**config.mk**
```make
export PLATFORM = ihp-sg13g2
export DESIGN_NAME = latch_write_arbiter
export DESIGN_NICKNAME = d
export VERILOG_FILES = /design/src/rtl/latch_write_arbiter.sv
export SDC_FILE = /design/constraint.sdc
export NUM_CORES = 1
export LEC_CHECK = 0
export BUFFER_PORTS_ARGS = -buffer_cell sg13g2_buf_2
export CAP_MARGIN = 10
export CORE_MARGIN = 25
export CORE_UTILIZATION = 30
export CTS_CLUSTER_SIZE = 8
export DETAILED_ROUTE_END_ITERATION = 7
export PLACE_DENSITY = 0.54
export SETUP_SLACK_MARGIN = 0.05
export SLEW_MARGIN = 30
export SYNTH_ARGS = -nofsm -noshare
export SYNTH_HDL_FRONTEND = slang
export SYNTH_SLANG_ARGS = --single-unit
```
**constraint.sdc**
```tcl
create_clock -name CLK -period 1.3 [get_ports CLK]
set_input_delay 0.195 -clock CLK [delete_from_list [all_inputs] [get_ports CLK]]
set_output_delay 0.195 -clock CLK [all_outputs]
set_load 0.02 [all_outputs]
```
**src/rtl/latch_write_arbiter.sv**
```systemverilog
// Round-robin arbiter that lets N_REQ requesters share one D latch bank.
// Each write is SETUP (data settles), ENABLE (EN high EN_CYCLES), HOLD (ACK).
module latch_write_arbiter #(
    parameter int WIDTH     = 8,
    parameter int N_REQ     = 4,
    parameter int EN_CYCLES = 2
) (
    input  logic                     CLK,
    input  logic                     RST,
    input  logic [N_REQ-1:0]         REQ,
    input  logic [N_REQ*WIDTH-1:0]   WDATA,
    output logic [N_REQ-1:0]         GNT,
    output logic [N_REQ-1:0]         ACK,
    output logic                     EN,
    output logic [WIDTH-1:0]         D,
    output logic                     BUSY
);

    localparam int PW = $clog2(N_REQ);
    localparam int CW = (EN_CYCLES > 1) ? $clog2(EN_CYCLES) : 1;
    localparam logic [CW-1:0] CNT_LAST = CW'(EN_CYCLES - 1);
    localparam logic [PW-1:0] PTR_INIT = PW'(N_REQ - 1);

    typedef enum logic [1:0] {
        IDLE   = 2'd0,
        SETUP  = 2'd1,
        ENABLE = 2'd2,
        HOLD   = 2'd3
    } state_t;

    state_t             state_r, state_n;
    logic [CW-1:0]      cnt_r, cnt_n;
    logic [PW-1:0]      ptr_r, ptr_n;
    logic [N_REQ-1:0]   gnt_r, gnt_n;
    logic [N_REQ-1:0]   ack_r, ack_n;
    logic               en_r, en_n;
    logic [WIDTH-1:0]   d_r, d_n;
    logic               busy_r, busy_n;

    logic [PW-1:0]      pick_s;
    logic [PW-1:0]      rr_s;
    logic               found_s;
    logic [N_REQ-1:0]   gnt_sel_s;
    logic [WIDTH-1:0]   wdata_sel_s;

    // Round-robin search starting just after the last granted index.
    always_comb begin
        pick_s  = ptr_r;
        found_s = 1'b0;
        rr_s    = ptr_r;
        for (int k = 1; k <= N_REQ; k++) begin
            rr_s = PW'((int'(ptr_r) + k) % N_REQ);
            if (!found_s && REQ[rr_s]) begin
                pick_s  = rr_s;
                found_s = 1'b1;
            end else begin
                found_s = found_s;
            end
        end
    end

    // Decode the winner into a one-hot grant and select its data slice.
    always_comb begin
        gnt_sel_s   = {N_REQ{1'b0}};
        wdata_sel_s = {WIDTH{1'b0}};
        for (int k = 0; k < N_REQ; k++) begin
            if (pick_s == PW'(k)) begin
                gnt_sel_s[k] = 1'b1;
                wdata_sel_s  = WDATA[k*WIDTH +: WIDTH];
            end else begin
                gnt_sel_s[k] = 1'b0;
            end
        end
    end

    // Next state and next registered output values.
    always_comb begin
        state_n = state_r;
        cnt_n   = cnt_r;
        ptr_n   = ptr_r;
        gnt_n   = gnt_r;
        ack_n   = {N_REQ{1'b0}};
        en_n    = 1'b0;
        d_n     = d_r;
        busy_n  = busy_r;
        case (state_r)
            IDLE: begin
                if (found_s) begin
                    state_n = SETUP;
                    gnt_n   = gnt_sel_s;
                    d_n     = wdata_sel_s;
                    ptr_n   = pick_s;
                    busy_n  = 1'b1;
                end else begin
                    gnt_n  = {N_REQ{1'b0}};
                    busy_n = 1'b0;
                end
            end
            SETUP: begin
                state_n = ENABLE;
                en_n    = 1'b1;
                cnt_n   = {CW{1'b0}};
            end
            ENABLE: begin
                if (cnt_r == CNT_LAST) begin
                    state_n = HOLD;
                    ack_n   = gnt_r;
                end else begin
                    cnt_n = cnt_r + CW'(1);
                    en_n  = 1'b1;
                end
            end
            HOLD: begin
                state_n = IDLE;
                gnt_n   = {N_REQ{1'b0}};
                busy_n  = 1'b0;
            end
            default: begin
                state_n = IDLE;
                gnt_n   = {N_REQ{1'b0}};
                busy_n  = 1'b0;
                cnt_n   = {CW{1'b0}};
            end
        endcase
    end

    // State and output registers; reset aborts any write without an ACK.
    always_ff @(posedge CLK) begin
        if (RST) begin
            state_r <= IDLE;
            cnt_r   <= {CW{1'b0}};
            ptr_r   <= PTR_INIT;
            gnt_r   <= {N_REQ{1'b0}};
            ack_r   <= {N_REQ{1'b0}};
            en_r    <= 1'b0;
            d_r     <= {WIDTH{1'b0}};
            busy_r  <= 1'b0;
        end else begin
            state_r <= state_n;
            cnt_r   <= cnt_n;
            ptr_r   <= ptr_n;
            gnt_r   <= gnt_n;
            ack_r   <= ack_n;
            en_r    <= en_n;
            d_r     <= d_n;
            busy_r  <= busy_n;
        end
    end

    assign GNT  = gnt_r;
    assign ACK  = ack_r;
    assign EN   = en_r;
    assign D    = d_r;
    assign BUSY = busy_r;

endmodule

```
; ---- After elaboration in Yosys (flattened, before gate mapping)
; Index checks and enable logic that the tools add are counted.
[word_totals]
in_bits = 38
regBits = 23
[classes]
bitwise_logic = 2
reduce_logical = 13
order_cmp = 4
n_eq_ne = 8
n_mux = 35
add_sub_neg = 5
[op_table]
columns = operator, count
row1 = $mux W8, 4
row2 = $mux W1, 15
row3 = $lt A2 B3 Y1 const B, 4
row4 = $mux W2, 6
row5 = $bmux W1 S2, 4
row6 = $eq A2 B2 Y1 const B, 4
row7 = $pmux W2 S4, 1
row8 = $pmux W4 S2, 1
row9 = $pmux W1 S2, 3
row10 = $add A2 B1 Y2 const B, 2
row11 = $add A2 B2 Y2 const B, 2
row12 = $eq A2 B1 Y1 const B, 2
row13 = $logic_not A2 Y1, 2
row14 = $mux W4, 1
row15 = $ne A2 B2 Y1 const B, 2
row16 = $reduce_and A2 Y1, 2
row17 = $reduce_bool A2 Y1, 2
row18 = $logic_and A1 B1 Y1, 3
row19 = $logic_not A1 Y1, 3
row20 = $reduce_or A3 Y1, 1
row21 = $not A1 Y1, 2
row22 = $add A1 B1 Y1 const B, 1

; ---- Longest topological paths before layout
; Gate-level depths: netlist of the first run.
[depth]
depth_word = 18
mapped_depth = 7

; ---- Least setup slack after synthesis of the first run
; OpenSTA, ideal clock, no wires.
[synth_path]
path_kind = reg2reg
startpoint = register ptr_r[1]
endpoint = register d_r[6] (netlist: D[6])
path_stages_with_launch = 8
setup_time_ns = 0.138
t_required_ns = 1.162
setup_slack_ns = 0.282
arrival_time_ns = 0.881
path_cell_list = dfrbpq_1 > nand2b_1 > a21o_1 > buf_4 > buf_8 > and4_1 > a21oi_1 > a221oi_1
[synth_via]
elab_chain_cells = 18
elab_cells_between_ends = 35
cone_classes = add/sub (4) / eq/ne (3) / mux (20) / reduce/logical (8)
[synth_rtl]
columns = item, line
row1 = from (decl), 33  ; logic [PW-1:0] ptr_r, ptr_n;
row2 = from (signal assigned), 141  ; ptr_r <= ptr_n;
row3 = $add A2 B1 Y2, 52  ; rr_s = PW'((int'(ptr_r) + k) % N_REQ);
row4 = $bmux W1 S2, 53  ; if (!found_s && REQ[rr_s]) begin
row5 = $mux W1 (implied by the code), 53
row6 = $mux W1, 53
row7 = $logic_not A1 Y1, 53
row8 = $logic_and A1 B1 Y1, 53
row9 = $mux W1, 53
row10 = $logic_not A1 Y1, 53
row11 = $logic_and A1 B1 Y1, 53
row12 = $mux W1, 53
row13 = $logic_not A1 Y1, 53
row14 = $logic_and A1 B1 Y1, 53
row15 = $mux W2, 53
row16 = $logic_not A2 Y1, 67  ; if (pick_s == PW'(k)) begin
row17 = $mux W8 (4 in series), 67
row18 = to (signal assigned), 136  ; d_r <= {WIDTH{1'b0}};
row19 = to (signal assigned), 145  ; d_r <= d_n;
row20 = to (decl), 37  ; logic [WIDTH-1:0] d_r, d_n;
; Parallel ways exist; a longest one is shown, timed or not. The select of a mux whose other input is x is not followed.
; A chain may end at the register's enable or synchronous reset.

; ---- Worst setup path in the final report of the first run
; Same ends and word-level chain as after synthesis.

==> impl_metrics.env, run 1 <==
export IMPL_status="completed"
export IMPL_synth_cell_types=22
export IMPL_grt_overflow_total=0
export IMPL_place_gp_congestion=0.562
export IMPL_layout_drive_gt1_share_pct=30.4
export IMPL_tns_ns=0
export IMPL_cts_tree="done"
export IMPL_cts_reportedPaths_clkPinSlew_ns=0.04
export IMPL_clk_latency_ns=0.19
export IMPL_yosys_area_top_type="dfrbpq_1"
export IMPL_initial_core_util_pct=32.0
export IMPL_synth_cells=139
export IMPL_synthesis_area_sq_um=2310
export IMPL_cap_violations=0
export IMPL_end_kind="flip-flop"
export IMPL_nWellTaps=0
export IMPL_drt_wirelength_per_cell_microns=26.4
export IMPL_crit_start="ptr_r[1]"
export IMPL_die_w_microns=138
export IMPL_rsz0062_at_grt="false"
export IMPL_worst_slew_pin_slew_ns=0.281
export IMPL_cellInternalPower_mw=1.42
export IMPL_power_leakage_nw=269
export IMPL_ir_worst_vdd_mv=2.85
export IMPL_ys_seq_area_share_pct=48.7
export IMPL_max_freq_mhz=870
export IMPL_min_path_type="in -> reg"
export IMPL_final_area_sq_um=3110
export IMPL_pre_cts_ws_ns=0.0247
export IMPL_grt_pass1_wl_mm=8.93
export IMPL_postCtsHoldBufs=0
export IMPL_h_tree_depth=2
export IMPL_synth_compound_area_share_pct=21.4
export IMPL_swShare_pct=23.7
export IMPL_ys_top_cells_by_area="dfrbpq_1 (49%), and4_1 (10%), a21oi_1 (7.5%)"
export IMPL_drt_iter0_markers=59
export IMPL_io_buffer_count=55
export IMPL_dieArea_sq_um=19000
export IMPL_fin_ws_ns=0.151
export IMPL_numCtsBuffers=5
export IMPL_synth_mux_area_share_pct=0
export IMPL_p_clk_share_pct=15.6
export IMPL_root_buffer="buf_4"
export IMPL_cts_buffer_depth=2
export IMPL_synth_common_cells="dfrbpq_1 (23), a21oi_1 (19), o21ai_1 (17), and4_1 (16), a221oi_1 (9)"
export IMPL_p_comb_share_pct=24.1
export IMPL_crit_fanout=8
export IMPL_powerDensity_nw_per_um2=598
export IMPL_synth_flop_cell="dfrbpq_1"
export IMPL_avgViaCountPerCell=5.47
export IMPL_pin_count=56
export IMPL_min_period_over_period_pct=88.4
export IMPL_num_antenna_cells=0
export IMPL_num_rows=22
export IMPL_grt_max_degree=9
export IMPL_grt_usage_pct=4.25
export IMPL_period_needed_ns=1.15
export IMPL_num_nets_final=269
export IMPL_startpoint_type="flip-flop"
export IMPL_slew_viol_final=0
export IMPL_area_growth_pct=34.5
export IMPL_final_hold_viol_count=0
export IMPL_synth_comb_area_leader="simple AND/OR/NAND/NOR gates"
export IMPL_nFillCells=474
export IMPL_metal4_usage_pct=0
export IMPL_required_ns=1.35
export IMPL_final_setup_skew_ns=0.00409
export IMPL_crit_type="reg -> reg"
export IMPL_core_sq_um=7220
export IMPL_place_hpwl_mm=5.19
export IMPL_synth_simple_area_share_pct=22.7
export IMPL_die_height_microns=138
export IMPL_ant_nets=0
export IMPL_synth_xor_area_share_pct=0
export IMPL_first_global_vias=1342
export IMPL_arrival_ns=1.20
export IMPL_reg2reg_from="ptr_r[1]"
export IMPL_synthMostInstantiatedCell="dfrbpq_1"
export IMPL_avgSynthCellArea_sq_um=16.6
export IMPL_clock_sinks=23
export IMPL_drc=0
export IMPL_setup_viol=0
export IMPL_synth_seq_cells=23
export IMPL_placed_area_sq_um=3010
export IMPL_grt_util_metal2_pct=9.50
export IMPL_num_vias=1259
export IMPL_p_switching_mw=0.442
export IMPL_use_metal3_pct=7.67
export IMPL_hold_start="RST"
export IMPL_relSlewSlack_pct=88.8
export IMPL_seqPwrFrac_pct=60.2
export IMPL_grt_busiest_layer="Metal2"
export IMPL_fanout_violations=0
export IMPL_dr_pass1_iters=4
export IMPL_netlist_area_leader_share_pct=48.7
export IMPL_antenna_found_initial=0
export IMPL_drt_wl_total_mm=6.08
export IMPL_synth_warnings=1
==> worst max-delay path: stages (launching register included) <==
cell and delay [ns]:
dfrbpq_2 0.23, nand2b_1 0.09, a21o_2 0.13, buf_4 0.12
buf_1 0.08, and4_1 0.17, a21oi_1 0.04, a221oi_1 0.14
==> stage by stage <==
step / hold WS, ns / util (%) / instances / total power [mW]
after floorplan: 0.248 / - / 161 / 1.39
after global placement: 0.274 / 41.6 / 224 / 1.57
after detailed placement: 0.277 / 41.6 / 224 / 1.57
after CTS: 0.151 / 42.7 / 230 / 1.87
after global routing: 0.148 / 43.0 / 230 / 1.95
final: 0.152 / 43.0 / 230 / 1.86
==> logic make-up after synthesis <==
kind of cell           after synthesis
AND/OR/NAND/NOR                     50
AO/OA/AOI/OAI                       48
flip-flops                          23
buffers and inverters               17
other                                1
==> power groups by stage <==
| stage | clock network [mW] | logic (mW) | registers (mW) |
|---|---|---|---|
| floorplan | 0 | 0.229 | 1.16 |
| global placement | 0 | 0.438 | 1.13 |
| detailed placement | 0 | 0.442 | 1.13 |
| CTS | 0.301 | 0.445 | 1.12 |
| global route | 0.328 | 0.495 | 1.13 |
| finish | 0.291 | 0.449 | 1.12 |
==> worst paths after layout <==
path	endpoint	slack (ns)	cells past startpoint
setup / recovery	D[6]	0.15	7
hold / removal	cnt_r	0.15	2
setup reg to reg	D[6]	0.15	7
hold reg to reg	ACK[3]	0.29	1
==> sequential cells by signal, summed over array words and instances, names as in the netlist <==
signal   cells
BUSY         1
state_r      2
EN           1
cnt_r        1
D            8
ACK          4
GNT          4
ptr_r        2
==> cells in the final DEF (no fill, tap or decap) <==
| cell type | count |
|---|---|
| buf_8 | 1 |
| dfrbpq_2 | 1 |
| buf_4 | 8 |
| a21o_2 | 1 |
| nor4_1 | 1 |
| buf_1 | 13 |
| or3_1 | 1 |
| buf_2 | 57 |
| nand3_1 | 2 |
| nor2b_1 | 1 |
| nor2_2 | 1 |
| o21ai_1 | 17 |
| nand2_1 | 7 |
| nand2b_1 | 5 |
| nor2_1 | 5 |
| a21oi_1 | 19 |
| a21o_1 | 2 |
| inv_1 | 7 |
| and4_1 | 16 |
| tiehi | 23 |
| nand2_2 | 1 |
| and2_1 | 6 |
| nor3_1 | 4 |
| a221oi_1 | 9 |
| dfrbpq_1 | 22 |
==> repair_timing <==
item / in CTS / in global routing
setup buffers: 0 / 0
setup endpoints to repair: 2 / 8
pin swaps: 0 / 2
resized for setup: 1 / 7
==> layer usage <==
layer | up-vias | routed length (microns)
Metal1 | 692 | -
Metal2 | 547 | 2980
Metal3 | 18 | 3040
Metal4 | 2 | 44
Metal5 | - | 12
==> area by class of cell <==
cell class	instances	area, sq um	share of cell area (%)
clock inverters	1	5.44	0.175
tie cells	23	167	5.37
clock buffers	5	72.6	2.33
repair buffers	74	679	21.8
inverters	6	32.7	1.05
flip-flops and latches	23	1130	36.3
multi-input cells	98	1030	33.0
(Power assumes the default switching activity.)
==> run 2: changes to the inputs <==
- CORE_UTILIZATION: 30 -> 49
- PLACE_DENSITY: 0.54 -> 0.81
==> run 2 against run 1 <==
Compared with the run above:
- critical path depth decreased by 1
- worst hold slack improved by 0.0064 ns
- non-clock buffer count increased by 1
- total power decreased by 4.6%
- setup slack improved by 0.0055 ns
- sequential power about the same
- largest cell class unchanged
- highest routed layer is now Metal4
==> impl_metrics.env, run 2 (same netlist as run 1, synthesis figures left out) <==
export IMPL_hold_start="RST"
export IMPL_final_common_cell="buf_2"
export IMPL_num_rows=17
export IMPL_final_core_util_pct=70.2
export IMPL_min_path_type="in -> reg"
export IMPL_tns_ns=0
export IMPL_core_sq_um=4380
export IMPL_die_height_microns=119
export IMPL_nWellTaps=0
export IMPL_cts_buffer_depth=2
export IMPL_worst_slew_pin_slew_ns=0.321
export IMPL_end_kind="flip-flop"
export IMPL_drt_wl_total_mm=5.80
export IMPL_crit_type="reg -> reg"
export IMPL_grt_max_degree=9
export IMPL_place_gp_congestion=0.569
export IMPL_place_hpwl_mm=4.98
export IMPL_r2r_slack_ns=0.16
export IMPL_initial_core_util_pct=52.8
export IMPL_min_period_over_period_pct=88.0
export IMPL_cts_reportedPaths_clkPinSlew_ns=0.07
export IMPL_startpoint_type="flip-flop"
export IMPL_period_needed_ns=1.14
export IMPL_largest_reg_flops=8
export IMPL_rsz0062_at_grt="true"
export IMPL_slew_viol_final=0
export IMPL_p_clk_share_pct=12.2
export IMPL_p_switching_mw=0.432
export IMPL_reg2reg_depth=6
export IMPL_num_antenna_cells=0
export IMPL_num_vias=1302
export IMPL_dr_pass1_iters=4
export IMPL_cellInternalPower_mw=1.34
export IMPL_fanout_violations=0
export IMPL_grt_usage_pct=5.81
export IMPL_power_leakage_nw=96.1
export IMPL_seqPwrFrac_pct=62.8
export IMPL_antenna_found_initial=0
export IMPL_layout_drive_gt1_share_pct=30.7
export IMPL_numCtsBuffers=5
export IMPL_first_global_vias=1340
export IMPL_reg2reg_to="D[0]"
export IMPL_whs_path_depth=2
export IMPL_grt_overflow_total=0
export IMPL_powerDensity_nw_per_um2=578
export IMPL_setup_viol=0
export IMPL_reg2reg_from="ptr_r[1]"
export IMPL_num_nets_final=270
export IMPL_relSlewSlack_pct=87.2
export IMPL_grt_pass1_wl_mm=8.97
export IMPL_dieArea_sq_um=14100
export IMPL_holdPathEnd="cnt_r"
export IMPL_area_growth_pct=33.0
export IMPL_h_tree_depth=2
export IMPL_clock_sinks=23
export IMPL_final_setup_skew_ns=0.0102
export IMPL_drc=0
export IMPL_die_w_microns=119
export IMPL_layout_common_cells="buf_2 (67), tiehi (23), dfrbpq_1 (22)"
export IMPL_max_freq_mhz=874
export IMPL_io_buffer_count=55
export IMPL_swShare_pct=24.3
export IMPL_avgViaCountPerCell=5.64
export IMPL_ir_worst_vdd_mv=5.23
export IMPL_final_hold_viol_count=0
export IMPL_status="completed"
export IMPL_drt_iter0_markers=96
export IMPL_p_comb_share_pct=25.0
export IMPL_clk_latency_ns=0.19
export IMPL_arrival_ns=1.19
export IMPL_ant_nets=0
export IMPL_required_ns=1.35
export IMPL_cts_tree="done"
export IMPL_root_buffer="buf_2"
export IMPL_postCtsHoldBufs=0
export IMPL_pin_count=56
export IMPL_cap_violations=0
export IMPL_crit_fanout=8
export IMPL_drt_wirelength_per_cell_microns=25.1
run 2: layer usage:
| metal | wire, microns | up-vias | GRT usage (%) |
|---|---|---|---|
| Metal5 | 0 | - | 0 |
| Metal4 | 130 | 0 | 0 |
| Metal3 | 2280 | 30 | 8.19 |
| Metal2 | 3390 | 580 | 16.0 |
| Metal1 | - | 692 | - |
run 2: critical path, stage by stage (launching register included):
cell	delay, ns
dfrbpq_2	0.23
nand2b_1	0.09
a21o_2	0.19
nand3_1	0.10
buf_2	0.13
a21oi_1	0.08
a221oi_1	0.17
run 2: layout make-up:
cell class,count,area (sq um)
clock inverter,1,5.44
sequential,23,1130
clock buffer,5,45.4
timing repair buffer,75,673
fill,231,1310
inverter,6,32.7
tie,23,167
multi-input combinational,98,1020
run 2: repair_timing:
action / in CTS / in global routing
setup endpoints to repair: 1 / 13
pin swaps: 0 / 2
setup buffers: 0 / 2
gates resized for setup: 1 / 6
run 2: worst max-delay path by stage:
stage	to	slack, ns	startpoint	cells after the start
floorplan	D[6]	0.28	ptr_r[1]	7
global placement	D[2]	0.07	REQ[0]	7
detailed placement	D[2]	0.03	REQ[0]	7
CTS	GNT[3]	0.05	ptr_r[1]	7
global route	D[0]	0.05	ptr_r[1]	6
finish	D[0]	0.16	ptr_r[1]	6
run 2: power by group through the flow:
stage / sequential, mW / clock, mW / combinational [mW]
after floorplan: 1.16 / 0 / 0.229
after global placement: 1.13 / 0 / 0.414
after detailed placement: 1.13 / 0 / 0.429
after CTS: 1.11 / 0.224 / 0.431
after global routing: 1.12 / 0.253 / 0.490
final: 1.11 / 0.216 / 0.445
run 2: per-stage QoR:
stage	hold slack [ns]	power (mW)	setup slack, ns	cells	area [sq um]
2_1_floorplan	0.248	1.39	0.282	161	2470
6_report	0.159	1.78	0.156	231	3070
3_3_place_gp	0.271	1.54	0.0662	223	2990
3_5_place_dp	0.280	1.56	0.0307	223	2990
5_1_grt	0.141	1.86	0.0520	231	3070
4_1_cts	0.150	1.77	0.0522	229	3050
==> run 3: changes to the inputs <==
- ABC_AREA: not set -> 1
- CORE_UTILIZATION: 49 -> 50
- PLACE_DENSITY: 0.81 -> 0.8
==> run 3 against run 2 <==
Compared with the run above:
- sequential cell count stayed put
- global-route usage grew 0.13 points
- register-to-register slack got worse by 0.26 ns
- sequential share of layout area fell by 6.0 points
- the flow now finishes with violations (negative setup slack)
- via count is 15% higher
- cell count is 35% higher
- setup slack worse by 0.26 ns
- largest power group is now combinational cells
- sequential power grew 21%
- non-clock buffer count rose by 21
- critical endpoint is now GNT[3]
- count of clock-buffer cells in the layout is 2 higher
- critical path type unchanged
==> impl_metrics.env, run 3 <==
export IMPL_max_freq_mhz=711
export IMPL_layout_drive_gt1_share_pct=32.9
export IMPL_p_clk_share_pct=8.2
export IMPL_initial_core_util_pct=53.9
export IMPL_area_growth_pct=39.1
export IMPL_numCtsBuffers=5
export IMPL_seqPwrFrac_pct=33.8
export IMPL_p_comb_share_pct=58.0
export IMPL_ant_nets=0
export IMPL_cts_buffer_depth=2
export IMPL_startpoint_type="flip-flop"
export IMPL_worst_slew_pin_slew_ns=0.194
export IMPL_tns_ns=-1.08
export IMPL_final_hold_viol_count=0
export IMPL_min_period_over_period_pct=108
export IMPL_cts_reportedPaths_clkPinSlew_ns=0.05
export IMPL_setup_viol=15
export IMPL_first_global_vias=1552
export IMPL_pre_cts_ws_ns=-0.111
export IMPL_ys_top_cells_by_area="dfrbpq_1 (43%), nand3_1 (9.6%), nand2_1 (7.7%)"
export IMPL_dieArea_sq_um=15100
export IMPL_core_sq_um=4900
export IMPL_num_antenna_cells=0
export IMPL_grt_max_degree=9
export IMPL_ir_worst_vdd_mv=12.8
export IMPL_avgViaCountPerCell=4.79
export IMPL_root_buffer="buf_4"
export IMPL_clock_sinks=23
export IMPL_clk_latency_ns=0.19
export IMPL_final_setup_skew_ns=0.00580
export IMPL_synth_common_cells="nand2_1 (28), nand3_1 (28), dfrbpq_1 (23), inv_1 (20), nor2b_1 (20)"
export IMPL_antenna_found_initial=0
export IMPL_violations="negative setup slack"
export IMPL_seqCellArea_sq_um=1130
export IMPL_final_area_sq_um=3670
export IMPL_synth_warnings=1
export IMPL_r2r_slack_ns=-0.11
export IMPL_crit_type="reg -> reg"
export IMPL_grt_overflow_total=0
export IMPL_synth_seq_cells=23
export IMPL_cts_tree="done"
export IMPL_grt_usage_pct=5.94
export IMPL_drt_iter0_markers=97
export IMPL_dr_pass1_iters=4
export IMPL_die_w_microns=123
export IMPL_num_vias=1500
export IMPL_netlist_area_leader_share_pct=42.7
export IMPL_num_rows=18
export IMPL_fin_ws_ns=-0.106
export IMPL_place_hpwl_mm=5.41
export IMPL_min_path_type="in -> reg"
export IMPL_grt_busiest_layer="Metal2"
export IMPL_die_height_microns=123
export IMPL_synth_flop_cell="dfrbpq_1"
export IMPL_end_kind="flip-flop"
export IMPL_cap_violations=0
export IMPL_pin_count=56
export IMPL_h_tree_depth=2
export IMPL_io_buffer_count=55
export IMPL_nWellTaps=0
export IMPL_total_power_mw=3.98
export IMPL_arrival_ns=1.47
export IMPL_fanout_violations=0
export IMPL_swShare_pct=38.9
export IMPL_layout_common_cells="buf_2 (64), buf_1 (32), nand3_1 (28)"
export IMPL_synth_cells=193
export IMPL_drt_wl_total_mm=6.55
export IMPL_final_core_util_pct=75.0
export IMPL_crit_fanout=8
export IMPL_synthesis_area_sq_um=2640
export IMPL_required_ns=1.36
export IMPL_drt_wirelength_per_cell_microns=20.9
export IMPL_place_gp_congestion=0.563
export IMPL_largest_reg_flops=8
export IMPL_status="finished, violations left"
export IMPL_p_switching_mw=1.55
export IMPL_slew_viol_final=0
export IMPL_nFillCells=253
export IMPL_metal4_usage_pct=0.328
export IMPL_multiInputGateArea_sq_um=1330
export IMPL_powerDensity_nw_per_um2=1080
export IMPL_drc=0
export IMPL_synth_cell_types=25
export IMPL_avgSynthCellArea_sq_um=13.7
export IMPL_grt_util_metal2_pct=14.3
export IMPL_postCtsHoldBufs=0
export IMPL_period_needed_ns=1.41
export IMPL_yosys_area_top_type="dfrbpq_1"
export IMPL_cellInternalPower_mw=2.43
export IMPL_final_common_cell="buf_2"
export IMPL_rsz0062_at_grt="true"
export IMPL_use_metal3_pct=9.64
export IMPL_power_leakage_nw=94.3
export IMPL_grt_pass1_wl_mm=9.99
export IMPL_placed_area_sq_um=3490
export IMPL_relSlewSlack_pct=92.3
export IMPL_ys_seq_area_share_pct=42.7
export IMPL_num_nets_final=350
[run 3: logic make-up after synthesis]
group	after synthesis	synth area share, %
compound gates	26	9.34
xor+xnor	4	2.20
buf+inv	27	8.31
flops	23	42.7
other cells	1	0.275
simple gates	112	37.2
[run 3: area by class of cell]
type	instances	area share, %
repair buffers	96	22.5
multi-input cells	142	36.2
inverters	21	3.51
clock inverters	1	0.148
flip-flops and latches	23	30.7
tie cells	23	4.54
clock buffers	7	2.37
[run 3: power by group through the flow]
stage | Sequential (mW) | Clock (mW) | Combinational, mW
after floorplan | 1.41 | 0 | 1.35
after global placement | 1.35 | 0 | 2.06
after detailed placement | 1.36 | 0 | 2.11
after CTS | 1.35 | 0.333 | 2.23
after global routing | 1.37 | 0.360 | 2.55
final | 1.34 | 0.325 | 2.31
[run 3: per-layer routing]
layer,vias up,wire [microns]
Metal5,-,2
Metal4,2,253
Metal3,42,2870
Metal2,603,3420
Metal1,853,-
[run 3: timing repair]
item / CTS / global route
setup buffers: 4 / 4
pin swaps: 10 / 3
setup endpoints to repair: 15 / 16
resized for setup: 8 / 4
[run 3: worst paths after layout]
check	start	end	cells after the start
hold reg to reg	GNT[0]	ACK[0]	2
setup / recovery	ptr_r[0]	GNT[3]	12
setup reg to reg	ptr_r[0]	GNT[3]	12
hold / removal	RST	D[5]	3
[run 3: critical path, cell delays in order (launching register included)]
cell and delay, ns:
dfrbpq_2 0.26, nor2_1 0.16, nor3_2 0.07, nor2_2 0.07
a21oi_2 0.08, buf_1 0.08, buf_2 0.07, nand2_2 0.04
nand2_2 0.08, buf_1 0.10, nor2_2 0.11, inv_1 0.07
o21ai_1 0.09
[run 3: through the flow]
| stage | std cells | hold WS (ns) |
|---|---|---|
| CTS | 309 | 0.212 |
| detailed placement | 297 | 0.282 |
| global placement | 297 | 0.278 |
| finish | 313 | 0.218 |
| floorplan | 215 | 0.277 |
| global route | 313 | 0.208 |
